--- src/rtl/uart_boot_loader_pkg.sv ---
// Shared constants for the UART boot loader: frame bytes, loader FSM
// encodings and receiver FSM encodings.
package uart_boot_loader_pkg;

    // Framing of a boot image
    localparam logic [7:0] SYNC_BYTE      = 8'hA5;
    localparam int         BYTES_PER_WORD = 4;
    localparam int         LEN_W          = 16;

    // Loader FSM encodings
    localparam logic [2:0] ST_SYNC   = 3'd0;
    localparam logic [2:0] ST_LEN_LO = 3'd1;
    localparam logic [2:0] ST_LEN_HI = 3'd2;
    localparam logic [2:0] ST_DATA   = 3'd3;
    localparam logic [2:0] ST_CSUM   = 3'd4;
    localparam logic [2:0] ST_DONE   = 3'd5;
    localparam logic [2:0] ST_ERROR  = 3'd6;

    // Byte receiver FSM encodings
    localparam logic [1:0] RX_IDLE  = 2'd0;
    localparam logic [1:0] RX_START = 2'd1;
    localparam logic [1:0] RX_DATA  = 2'd2;
    localparam logic [1:0] RX_STOP  = 2'd3;

endpackage

--- src/rtl/uart_boot_loader_rx.sv ---
// 8N1 UART byte receiver: two-flop synchronizer, falling-edge start
// detection with a mid-bit re-check, LSB-first deserializer and stop check.
module uart_rx_core #(
    parameter int BIT_CYC = 434
) (
    input  logic       clk,
    input  logic       rst,
    input  logic       rx,
    output logic       byte_valid,
    output logic [7:0] byte_data,
    output logic       stop_err
);
    import uart_boot_loader_pkg::*;

    localparam int               CNT_W   = (BIT_CYC > 2) ? $clog2(BIT_CYC) : 1;
    localparam logic [CNT_W-1:0] BIT_M1  = CNT_W'(BIT_CYC - 1);
    localparam logic [CNT_W-1:0] HALF_M1 = CNT_W'(BIT_CYC / 2 - 1);

    logic             rx_meta;
    logic             rx_sync;
    logic             rx_prev;
    logic [1:0]       rx_state;
    logic [CNT_W-1:0] cnt;
    logic [2:0]       bit_idx;
    logic [7:0]       shreg;

    assign byte_data = shreg;

    // Bring the asynchronous line into the clock domain; idle level is high
    always_ff @(posedge clk or negedge rst) begin
        if (!rst) begin
            rx_meta <= 1'b1;
            rx_sync <= 1'b1;
            rx_prev <= 1'b1;
        end else begin
            rx_meta <= rx;
            rx_sync <= rx_meta;
            rx_prev <= rx_sync;
        end
    end

    // Bit timing and deserialization; a start bit that is high again at mid-bit is dropped as a glitch
    always_ff @(posedge clk or negedge rst) begin
        if (!rst) begin
            rx_state   <= RX_IDLE;
            cnt        <= '0;
            bit_idx    <= 3'd0;
            shreg      <= 8'd0;
            byte_valid <= 1'b0;
            stop_err   <= 1'b0;
        end else begin
            byte_valid <= 1'b0;
            stop_err   <= 1'b0;
            case (rx_state)
                RX_IDLE: begin
                    if (rx_prev && !rx_sync) begin
                        cnt      <= '0;
                        rx_state <= RX_START;
                    end
                end
                RX_START: begin
                    if (cnt == HALF_M1) begin
                        cnt     <= '0;
                        bit_idx <= 3'd0;
                        if (rx_sync) begin
                            rx_state <= RX_IDLE;
                        end else begin
                            rx_state <= RX_DATA;
                        end
                    end else begin
                        cnt <= cnt + CNT_W'(1);
                    end
                end
                RX_DATA: begin
                    if (cnt == BIT_M1) begin
                        cnt   <= '0;
                        shreg <= {rx_sync, shreg[7:1]};
                        if (bit_idx == 3'd7) begin
                            rx_state <= RX_STOP;
                        end else begin
                            bit_idx <= bit_idx + 3'd1;
                        end
                    end else begin
                        cnt <= cnt + CNT_W'(1);
                    end
                end
                RX_STOP: begin
                    if (cnt == BIT_M1) begin
                        cnt      <= '0;
                        rx_state <= RX_IDLE;
                        if (rx_sync) begin
                            byte_valid <= 1'b1;
                        end else begin
                            stop_err <= 1'b1;
                        end
                    end else begin
                        cnt <= cnt + CNT_W'(1);
                    end
                end
                default: rx_state <= RX_IDLE;
            endcase
        end
    end

endmodule

--- src/rtl/uart_boot_loader.sv ---
// UART boot loader: receives an image (A5, 16-bit word count, words,
// XOR checksum), writes it into the instruction ROM and releases the
// CPU reset once the checksum has matched.
module uart_boot_loader #(
    parameter int CLK_FREQ = 50000000,
    parameter int BAUD     = 115200,
    parameter int ROM_AW   = 12
) (
    input  logic              clk,
    input  logic              rst,
    input  logic              uart_rx,
    output logic              rom_we,
    output logic [ROM_AW-1:0] rom_waddr,
    output logic [31:0]       rom_wdata,
    output logic              cpu_rst,
    output logic              load_done,
    output logic              frame_err
);
    import uart_boot_loader_pkg::*;

    localparam int          BIT_CYC   = CLK_FREQ / BAUD;
    localparam logic [16:0] MAX_WORDS = 17'd1 << ROM_AW;

    logic             byte_valid;
    logic [7:0]       byte_data;
    logic             stop_err;

    logic [2:0]       state;
    logic [7:0]       len_lo;
    logic [LEN_W-1:0] n_words;
    logic [LEN_W-1:0] word_cnt;
    logic [1:0]       byte_idx;
    logic [23:0]      word_buf;
    logic [7:0]       csum;
    logic [LEN_W-1:0] len_full;

    assign len_full = {byte_data, len_lo};

    // The core stays in reset until an image has been verified
    assign cpu_rst   = (state != ST_DONE);
    assign load_done = (state == ST_DONE);
    assign frame_err = (state == ST_ERROR);

    uart_rx_core #(
        .BIT_CYC (BIT_CYC)
    ) u_rx (
        .clk        (clk),
        .rst        (rst),
        .rx         (uart_rx),
        .byte_valid (byte_valid),
        .byte_data  (byte_data),
        .stop_err   (stop_err)
    );

    // Image parser: sync search, length, word assembly with ROM writes, checksum verdict
    always_ff @(posedge clk or negedge rst) begin
        if (!rst) begin
            state     <= ST_SYNC;
            len_lo    <= 8'd0;
            n_words   <= '0;
            word_cnt  <= '0;
            byte_idx  <= 2'd0;
            word_buf  <= 24'd0;
            csum      <= 8'd0;
            rom_we    <= 1'b0;
            rom_waddr <= '0;
            rom_wdata <= 32'd0;
        end else begin
            rom_we <= 1'b0;
            if (rom_we && state == ST_DATA) begin
                rom_waddr <= rom_waddr + ROM_AW'(1);
            end
            if (stop_err && state != ST_DONE) begin
                state <= ST_ERROR;
            end else if (byte_valid) begin
                case (state)
                    ST_SYNC, ST_ERROR: begin
                        if (byte_data == SYNC_BYTE) begin
                            state     <= ST_LEN_LO;
                            rom_waddr <= '0;
                            word_cnt  <= '0;
                            byte_idx  <= 2'd0;
                            csum      <= 8'd0;
                        end
                    end
                    ST_LEN_LO: begin
                        len_lo <= byte_data;
                        state  <= ST_LEN_HI;
                    end
                    ST_LEN_HI: begin
                        n_words <= len_full;
                        if (len_full == '0) begin
                            state <= ST_CSUM;
                        end else if ({1'b0, len_full} > MAX_WORDS) begin
                            state <= ST_ERROR;
                        end else begin
                            state <= ST_DATA;
                        end
                    end
                    ST_DATA: begin
                        csum <= csum ^ byte_data;
                        if (byte_idx == 2'(BYTES_PER_WORD - 1)) begin
                            byte_idx  <= 2'd0;
                            rom_we    <= 1'b1;
                            rom_wdata <= {byte_data, word_buf};
                            word_cnt  <= word_cnt + LEN_W'(1);
                            if (word_cnt + LEN_W'(1) == n_words) begin
                                state <= ST_CSUM;
                            end
                        end else begin
                            byte_idx <= byte_idx + 2'd1;
                            word_buf <= {byte_data, word_buf[23:8]};
                        end
                    end
                    ST_CSUM: begin
                        if (byte_data == csum) begin
                            state <= ST_DONE;
                        end else begin
                            state <= ST_ERROR;
                        end
                    end
                    ST_DONE: begin
                        state <= ST_DONE;
                    end
                    default: state <= ST_SYNC;
                endcase
            end
        end
    end

endmodule

--- config.mk ---
export PLATFORM = ihp-sg13g2
export DESIGN_NAME = uart_boot_loader
export DESIGN_NICKNAME = d
export VERILOG_FILES = /design/src/rtl/uart_boot_loader_pkg.sv /design/src/rtl/uart_boot_loader_rx.sv /design/src/rtl/uart_boot_loader.sv
export SDC_FILE = /design/constraint.sdc
export NUM_CORES = 1
export LEC_CHECK = 0
export BUFFER_PORTS_ARGS = -buffer_cell sg13g2_buf_1
export CAP_MARGIN = 30
export CELL_PAD_IN_SITES_DETAIL_PLACEMENT = 1
export CELL_PAD_IN_SITES_GLOBAL_PLACEMENT = 2
export CORE_ASPECT_RATIO = 1.4
export CORE_MARGIN = 20
export CORE_UTILIZATION = 28
export DETAILED_ROUTE_END_ITERATION = 10
export GPL_TIMING_DRIVEN = 0
export PLACE_DENSITY = 0.55
export SETUP_SLACK_MARGIN = 0.2
export SLEW_MARGIN = 20
export SYNTH_ARGS = -nofsm -noshare
export SYNTH_HDL_FRONTEND = slang
export SYNTH_SLANG_ARGS = --single-unit
--- constraint.sdc ---
create_clock -name clk -period 3.1 [get_ports clk]
set_input_delay 0.93 -clock clk [delete_from_list [all_inputs] [get_ports clk]]
set_output_delay 0.93 -clock clk [all_outputs]
set_load 0.05 [all_outputs]
==> flow_metrics.tcl, run 1 <==
set metrics [dict create \
    hp-class "reg2reg" \
    period_needed_ns 2.43 \
    core_area_um2 46700 \
    setup_viol 0 \
    slowest_delay_ns 0.23 \
    syn-num-nets 707 \
    outcome "finished with violations" \
    avgSynthCellArea_um2 19.0 \
    rsz0062_at_grt "false" \
    overflow 0 \
    drive_gt1_share_pct 10.7 \
    r2r-start "state[2]" \
    io_buffers 50 \
    clk_latency_ns 0.38 \
    synthTopCellsByArea "dfrbpq_1 55%, mux2_1 11%, o21ai_1 5.6%, nor2_1 2.9%, nand2_1 2.7%" \
    final_cell_count_no_fill 873 \
    wl_per_cell_um 33.8 \
    crit_path_top_delay_cell "buf_1" \
    setup_ws_ns 0.674 \
    worstPathRequired_ns 2.17 \
    grt_max_degree 17 \
    htree_levels 5 \
    slew_violations 0 \
    place_inst 813 \
    taps 0 \
    synthFlopType "dfrbpq_1" \
    crit_fanout 8 \
    fp.dieW_um 225 \
    tightest_slew_ns 0.569 \
    synth_area_um2 13400 \
    clock.fmax_ghz 0.412 \
    grtUsageTotal_pct 6.00 \
    worstPathArrival_ns 1.50 \
    ys_types 33 \
    wl_mm 29.5 \
    finalCritPeriodShare_pct 78.3 \
    dr.pass1.iters 4 \
    crit_path_end_kind "output port" \
    violations "fanout limit" \
    start_util_pct 28.6 \
    drc_errors 0 \
    reg2reg_slack_ns 0.92 \
    path_cells "buf_2, buf_1, inv_1, nand2_1, nor2_1, buf_1" \
    num_antenna_cells 0 \
    rr_endpoint "rom_wdata[3]" \
    yosys_register_bits 149 \
    grt_pass1_vias 6141 \
    vias_per_cell 6.51 \
    cts_setup_buffers 0 \
    path_class "reg2out" \
    drv_fanout 1 \
    area_growth_pct 17.6 \
    drt-initial-drc-count 312 \
    nNetsFinal 867 \
    cp-start-kind "register" \
    place_hpwl_mm 22.3 \
    slew_headroom_pct 77.3 \
    root_buffer "buf_8" \
    fp.dieH_um 299 \
    die_area_um2 67100 \
    cts_buffer_depth 3 \
    yosysSeqAreaShare_pct 54.6 \
    grt_pass1_wl_mm 45.6 \
    path_delay_family "buffers and inverters" \
    synthCells 704 \
    cts_sinks 149 \
    holdBufCountCts 0 \
    hold_viol 0 \
    cp_num_cells 6 \
    post_cts_resized 0 \
    dp_slack_ns 0.802 \
    cap_violations 0 \
    cp_common_cell "buf_1" \
    ant_nets 0 \
    netlist.area_leader.share_pct 54.6 \
    powerDensity_nw_per_um2 325 \
    yosysMostFrequentCell "dfrbpq_1" \
    clkTransAtPathRegs_ns 0.03 \
    antenna_found_initial 0 \
    skew_ns 0.00632 \
    routabilityCongestion 0.493 \
    yosysWarnings 1 \
    ys_top_cells_by_count "149 x dfrbpq_1, 84 x mux2_1, 82 x o21ai_1" \
    via_count 5681 \
    cts_made_buffers 49 \
    ff2ff_path_depth 13 \
    cp_num_buf_inv 4 \
    rows 67 \
    leakagePower_nw 1950 \
    yosys.area.top_type "dfrbpq_1" \
    post-route-util_pct 33.7 \
    crit_path_end "frame_err" \
    ios 51 \
    crit_start "state[0]" \
    tritoncts "built" \
    vdd_drop_max_mv 3.48 \
]
## report_power, final
part	total [mW]	internal (mW)	switching (mW)
combinational	0.199	0.0632	0.135
clock	2.24	1.54	0.696
sequential	2.66	2.65	0.0165
## registers in the layout, summed over array words and instances, names as in the netlist
| register | count |
|---|---|
| u_rx.byte_valid | 1 |
| len_lo | 8 |
| state | 3 |
| rom_we | 1 |
| u_rx.rx_sync | 1 |
| rom_wdata | 32 |
| u_rx.bit_idx | 3 |
| n_words | 16 |
| rom_waddr | 12 |
| u_rx.rx_state | 2 |
| u_rx.rx_prev | 1 |
| word_cnt | 16 |
| word_buf | 24 |
| u_rx.stop_err | 1 |
| u_rx.cnt | 9 |
| byte_idx | 2 |
| u_rx.byte_data | 8 |
| u_rx.rx_meta | 1 |
| csum | 8 |
## per-stage QoR
stage | area [um^2] | setup TNS [ns] | hold WS (ns) | total power [mW]
final | 15700 | 0 | 0.193 | 5.10
after global routing | 15700 | 0 | 0.196 | 5.25
after CTS | 15700 | 0 | 0.194 | 5.14
after detailed placement | 14200 | 0 | 0.188 | 2.88
after global placement | 13700 | -252.12 | 0.188 | 2.89
after floorplan | 13400 | 0 | 0.184 | 2.80
## final cells by class
| class | instances | area (um^2) |
|---|---|---|
| multi-input cells | 472 | 5290 |
| clock buffers | 49 | 1500 |
| flip-flops and latches | 149 | 7300 |
| inverters | 25 | 138 |
| clock inverters | 11 | 59.9 |
| plain buffers | 58 | 642 |
| repair buffers | 109 | 791 |
| fillers | 3260 | 31000 |
## metal layers
layer	up-vias	wire length [um]	global-route usage [%]
Metal5	-	0	0
Metal4	0	514	0.0978
Metal3	78	11500	8.43
Metal2	2715	17500	16.4
Metal1	2888	-	-
## cell usage in the layout, fill, tap and decap left out, types with 3 or more instances in the layout
cell,instances
dfrbpq_1,149
buf_1,131
mux2_1,84
o21ai_1,82
nor2_1,53
nand2_1,49
buf_8,40
inv_1,35
a21oi_1,26
nand2b_1,25
buf_2,19
nand4_1,17
nand3_1,16
buf_16,16
xor2_1,15
nor3_1,14
xnor2_1,14
and2_1,13
buf_4,10
and3_1,9
nor2b_1,8
nor4_1,7
and4_1,7
nand3b_1,6
a21o_1,5
or2_1,4
nor4_2,4
a22oi_1,4
or4_1,3
a221oi_1,3
## logic make-up (layout without fill, tap and decap cells)
family                    Yosys count  after routing  synth area share, %
buffers and inverters              83            252                 5.84
DFF                               149            149                 54.6
xor gates and xnor gates           29             29                 3.15
muxes                              84             84                 11.4
and+or+nand+nor                   238            238                 16.4
AOI/OAI and AO/OA                 121            121                 8.57
## worst min-delay path by stage
stage                     slack [ns]           end          from  cells after the start
after floorplan                 0.18  u_rx.rx_sync  u_rx.rx_meta                      0
after global placement          0.19  u_rx.rx_sync  u_rx.rx_meta                      0
after detailed placement        0.19  u_rx.rx_sync  u_rx.rx_meta                      0
after CTS                       0.19  u_rx.rx_sync  u_rx.rx_meta                      0
after global routing            0.20  u_rx.rx_sync  u_rx.rx_meta                      0
final                           0.19  u_rx.rx_sync  u_rx.rx_meta                      0
(Power assumes the default switching activity.)
==> run 2, diff against run 1 <==
Settings changed: ABC_AREA set to 1, PLACE_DENSITY 0.55 to 0.58.
Clock period 3.1 ns to 2.5 ns, I/O delays scaled along.
==> flow_metrics.tcl, run 2 <==
set metrics [dict create \
    fp.dieW_um 217 \
    top_register "rom_wdata" \
    crit_fanout 7 \
    largest_register_ffs 32 \
    avgSynthCellArea_um2 16.6 \
    netlist.area_leader.share_pct 59.6 \
    place_hpwl_mm 20.1 \
    num_antenna_cells 0 \
    p_switching_mw 1.06 \
    ys_types 28 \
    via_count 5441 \
    die_area_um2 62300 \
    syn-num-nets 742 \
    area_growth_pct 20.9 \
    start_util_pct 28.7 \
    clock.fmax_ghz 0.465 \
    seqCellArea_um2 7300 \
    synthFlopType "dfrbpq_1" \
    synthTopCellsByArea "dfrbpq_1 60%, nand2_1 8.7%, o21ai_1 6.1%, nor2_1 4.8%, inv_1 3.8%" \
    holdBufCountCts 0 \
    ant_nets 0 \
    worstPathRequired_ns 2.75 \
    switching_share_pct 16.7 \
    yosysSeqAreaShare_pct 59.6 \
    powerDensity_nw_per_um2 428 \
    tightest_slew_ns 0.364 \
    cts_buffer_depth 3 \
    nNetsFinal 911 \
    final_cell_count_no_fill 917 \
    rows 64 \
    grt_pass1_wl_mm 41.9 \
    reg2reg_slack_ns 0.35 \
    yosysMostFrequentCell "dfrbpq_1" \
    setup_viol 0 \
    grtUsageTotal_pct 5.95 \
    rsz0062_at_grt "true" \
    drive_gt1_share_pct 10.7 \
    cts_made_buffers 49 \
    setup_ws_ns 0.349 \
    drt-initial-drc-count 166 \
    wl_mm 26.9 \
    internal_power_mw 5.28 \
    synth_area_um2 12200 \
    htree_levels 5 \
    antenna_found_initial 0 \
    overflow 0 \
    final_cell_mix "147 x dfrbpq_1, 140 x nand2_1, 127 x buf_1, 93 x inv_1, 83 x o21ai_1" \
    design_area_um2 14800 \
    place_area_um2 13000 \
    dr.pass1.iters 5 \
    slew_violations 0 \
    path_class "reg2reg" \
    ios 51 \
    clockPowerShare_pct 43.8 \
    num-fill-cells 3034 \
    clkTransAtPathRegs_ns 0.03 \
    period_needed_ns 2.15 \
    p_comb_share_pct 3.6 \
    routabilityCongestion 0.515 \
    drc_errors 0 \
    cap_violations 0 \
    leakagePower_nw 1730 \
    finalCritPeriodShare_pct 86.1 \
    multi_input_area_um2 4270 \
    setup_tns_ns 0 \
    hold_viol 0 \
    violations "fanout limit" \
    worstPathArrival_ns 2.40 \
    hp-class "reg2reg" \
    place_inst 837 \
    drv_fanout 1 \
    grt_pass1_vias 6016 \
    skew_ns 0.00902 \
    top_regs "rom_wdata: 32 flops, word_buf: 24 flops" \
    core_area_um2 42600 \
    cts_sinks 149 \
    tritoncts "built" \
    root_buffer "buf_8" \
    vdd_drop_max_mv 4.08 \
    taps 0 \
    outcome "finished with violations" \
    synthCells 739 \
    yosys.area.top_type "dfrbpq_1" \
    grt_max_degree 17 \
    yosys_register_bits 149 \
    slew_headroom_pct 85.5 \
    yosysWarnings 1 \
    clk_latency_ns 0.37 \
    ys_top_cells_by_count "149 x dfrbpq_1, 147 x nand2_1, 85 x inv_1" \
    vias_per_cell 5.93 \
    seq_power_share_pct 52.6 \
    crit_path_end_kind "register" \
    fp.dieH_um 287 \
    cp-start-kind "register" \
    dp_slack_ns -0.0637 \
    wl_per_cell_um 29.3 \
    final_common_cell "dfrbpq_1" \
    io_buffers 50 \
]
run 2: changes by cell type after synthesis, moves of 7 or more:
cell | before | now
and3_1 | 9 | 1
and2_1 | 13 | 0
nand2_1 | 49 | 147
nor3_1 | 14 | 25
buf_2 | 19 | 1
a21oi_1 | 26 | 42
inv_1 | 24 | 85
nor2_1 | 53 | 81
nand2b_1 | 25 | 4
xor2_1 | 15 | 6
buf_4 | 10 | 1
and4_1 | 7 | 0
mux2_1 | 84 | 12
nand3_1 | 16 | 25
run 2: cells by family after synthesis:
family	count (synthesis)	share of synthesized area, %
compound gates	126	9.35
xor+xnor	23	2.73
buf+inv	114	6.01
flops	149	59.6
mux	12	1.78
simple gates	315	20.5
run 2: stage by stage:
step           power (mW)  util (%)  hold slack [ns]
2_1_floorplan        3.49         -            0.184
3_3_place_gp         3.61      29.6            0.184
3_5_place_dp         3.60      30.4            0.185
4_1_cts              6.39      34.3            0.192
5_1_grt              6.54      34.7            0.195
6_report             6.34      34.7            0.191
run 2: final cells by class:
type	count	share of cell area [%]
clock buffer	49	10.2
buffer	23	1.58
clock inverter	11	0.404
multi-input combinational	476	28.8
sequential	149	49.3
timing repair buffer	118	6.24
inverter	91	3.48
run 2: power groups by stage:
stage	Clock [mW]	Combinational (mW)	Sequential (mW)
floorplan	0	0.136	3.36
global placement	0	0.213	3.39
detailed placement	0	0.232	3.36
CTS	2.82	0.236	3.34
global route	2.94	0.265	3.34
finish	2.78	0.228	3.34
run 2: layer usage:
layer	share of wire [%]	GRT usage, %	vias to the layer above	wire (um)
Metal5	0	0	-	0
Metal4	1.6	0.323	0	417
Metal3	43	9.17	34	11600
Metal2	55	15.0	2539	14900
Metal1	-	-	2868	-
run 2: critical path, stage by stage, from the launching register on:
cell	delay [ns]
dfrbpq_2	0.20
buf_16	0.08
buf_16	0.06
nand3_1	0.11
nor3_2	0.14
nand4_1	0.21
nor3_2	0.16
nand3_1	0.18
nor3_2	0.17
xnor2_1	0.16
xor2_1	0.13
nand3_1	0.16
nand2_2	0.09
nand3_1	0.12
nand2_2	0.06
run 2: path summary, 6_finish.rpt:
check	depth (start not counted)	end	from
worst max register to register	14	state[0]	word_cnt[0]
max in group asynchronous	5	word_buf[10]	rst
worst min-delay path	0	u_rx.rx_sync	u_rx.rx_meta
worst max-delay path	14	state[0]	word_cnt[0]
worst min register to register	0	u_rx.rx_sync	u_rx.rx_meta
min in group asynchronous	2	byte_idx[1]	rst
run 2: timing repair:
action	in CTS	in global routing
pin swaps	11	14
resized for setup	11	25
setup buffers	9	11
endpoints found under the setup margin	27	32
==> run 3, diff against run 2 <==
Settings changed: CTS_BUF_LIST set to sg13g2_buf_8, CTS_CLUSTER_DIAMETER set to 200.
==> flow_metrics.tcl, run 3 (same netlist as run 2, synthesis figures left out) <==
set metrics [dict create \
    outcome "finished with violations" \
    violations "fanout limit" \
    largest_register_ffs 32 \
    nNetsFinal 912 \
    place_inst 837 \
    ant_nets 0 \
    grtUsagemetal4_pct 0 \
    via_count 5455 \
    tritoncts "built" \
    slew_headroom_pct 85.4 \
    crit_start "word_cnt[0]" \
    ios 51 \
    drc_errors 0 \
    finalCritPeriodShare_pct 86.9 \
    slew_violations 0 \
    crit_path_end_kind "register" \
    ff2ff_path_depth 14 \
    final_cell_count_no_fill 918 \
    worstPathArrival_ns 2.35 \
    reg2reg_slack_ns 0.33 \
    fp.dieH_um 287 \
    total_power_mw 5.79 \
    grt_use_metal3_pct 9.26 \
    grt_max_degree 17 \
    crit_fanout 7 \
    clkTransAtPathRegs_ns 0.03 \
    start_util_pct 28.7 \
    num_antenna_cells 0 \
    overflow 0 \
    vias_per_cell 5.94 \
    rsz0062_at_grt "true" \
    io_buffers 50 \
    cts_sinks 149 \
    crit_path_end "state[0]" \
    rows 64 \
    use_metal2_pct 15.3 \
    dr.pass1.iters 5 \
    final_cell_mix "147 x dfrbpq_1, 140 x nand2_1, 128 x buf_1, 93 x inv_1, 83 x o21ai_1" \
    drive_gt1_share_pct 10.6 \
    antenna_found_initial 0 \
    die_area_um2 62300 \
    tightest_slew_ns 0.365 \
    clk_latency_ns 0.30 \
    cp-start-kind "register" \
    grt.busiest_layer "Metal2" \
    cts_made_buffers 49 \
    taps 0 \
    final_common_cell "dfrbpq_1" \
    place_hpwl_mm 20.1 \
    area_growth_pct 18.1 \
    holdBufCountCts 0 \
    root_buffer "buf_8" \
    grtUsageTotal_pct 5.95 \
    top_regs "rom_wdata: 32 flops, word_buf: 24 flops" \
    drv_fanout 1 \
    powerDensity_nw_per_um2 401 \
    rr_endpoint "state[0]" \
    cap_violations 0 \
    drt-initial-drc-count 209 \
    leakagePower_nw 1750 \
    htree_levels 5 \
    routabilityCongestion 0.515 \
    fp.dieW_um 217 \
    wl_per_cell_um 29.3 \
    hp-class "reg2reg" \
    cts_buffer_depth 3 \
    wl_mm 26.9 \
    r2r-start "word_cnt[0]" \
    top_register "rom_wdata" \
    skew_ns 0.00533 \
    vdd_drop_max_mv 4.12 \
    core_area_um2 42600 \
    grt_pass1_wl_mm 41.9 \
    grt_pass1_vias 6023 \
    period_needed_ns 2.17 \
    hold_viol 0 \
    worstPathRequired_ns 2.68 \
    clock.fmax_ghz 0.460 \
    setup_viol 0 \
    path_class "reg2reg" \
]
[run 3: cell types whose count changed in the layout (fill, tap and decap cells not counted), sizes merged]
cell and delta:
buf +1
[run 3: per-stage QoR]
stage          utilization (%)  hold slack (ns)  setup TNS (ns)  worst slack, ns  instance area [um^2]
2_1_floorplan                -            0.184               0            0.569                 12200
3_3_place_gp              29.6            0.184         -325.16            -2.27                 12600
3_5_place_dp              30.4            0.185          -0.722          -0.0637                 13000
4_1_cts                   33.5            0.193               0            0.215                 14300
5_1_grt                   33.9            0.196               0           0.0558                 14500
6_report                  33.9            0.191               0            0.328                 14500
[run 3: worst min path at each step]
stage / endpoint / slack, ns / start / cells past startpoint
detailed placement: u_rx.rx_sync / 0.19 / u_rx.rx_meta / 0
global placement: u_rx.rx_sync / 0.18 / u_rx.rx_meta / 0
CTS: u_rx.rx_sync / 0.19 / u_rx.rx_meta / 0
global route: u_rx.rx_sync / 0.20 / u_rx.rx_meta / 0
floorplan: u_rx.rx_sync / 0.18 / u_rx.rx_meta / 0
finish: u_rx.rx_sync / 0.19 / u_rx.rx_meta / 0
[run 3: cell type report]
| type | instances | area (um^2) |
|---|---|---|
| repair buffers | 119 | 931 |
| clock inverters | 11 | 59.9 |
| multi-input cells | 476 | 4260 |
| plain buffers | 23 | 234 |
| clock buffers | 49 | 1160 |
| fillers | 3058 | 28200 |
| inverters | 91 | 519 |
| flip-flops and latches | 149 | 7300 |
[run 3: worst max-delay path, cell delays in order (launching register included)]
cell and delay, ns:
dfrbpq_2 0.20, buf_16 0.08, buf_16 0.06, nand3_1 0.12, nor3_2 0.14, nand4_1 0.21
nor3_2 0.16, nand3_1 0.18, nor3_2 0.16, xnor2_1 0.15, xor2_1 0.14, nand3_1 0.17
nand2_2 0.09, nand3_1 0.12, nand2_2 0.06
[run 3: repair_timing]
| item | 4_1_cts | 5_1_grt |
|---|---|---|
| endpoints found under the setup margin | 27 | 36 |
| gates resized for setup | 11 | 25 |
| endpoints found under the hold margin | 0 | 0 |
| setup buffers | 9 | 12 |
| pin swaps | 11 | 15 |
[run 3: report_power, final]
group          internal, mW  switching [mW]
sequential             3.31          0.0263
clock                  1.45           0.783
combinational        0.0594           0.168
[run 3: metal layers]
metal	vias up	routed length, um
Metal4	0	201
Metal5	-	0
Metal2	2546	15100
Metal3	32	11500
Metal1	2877	-
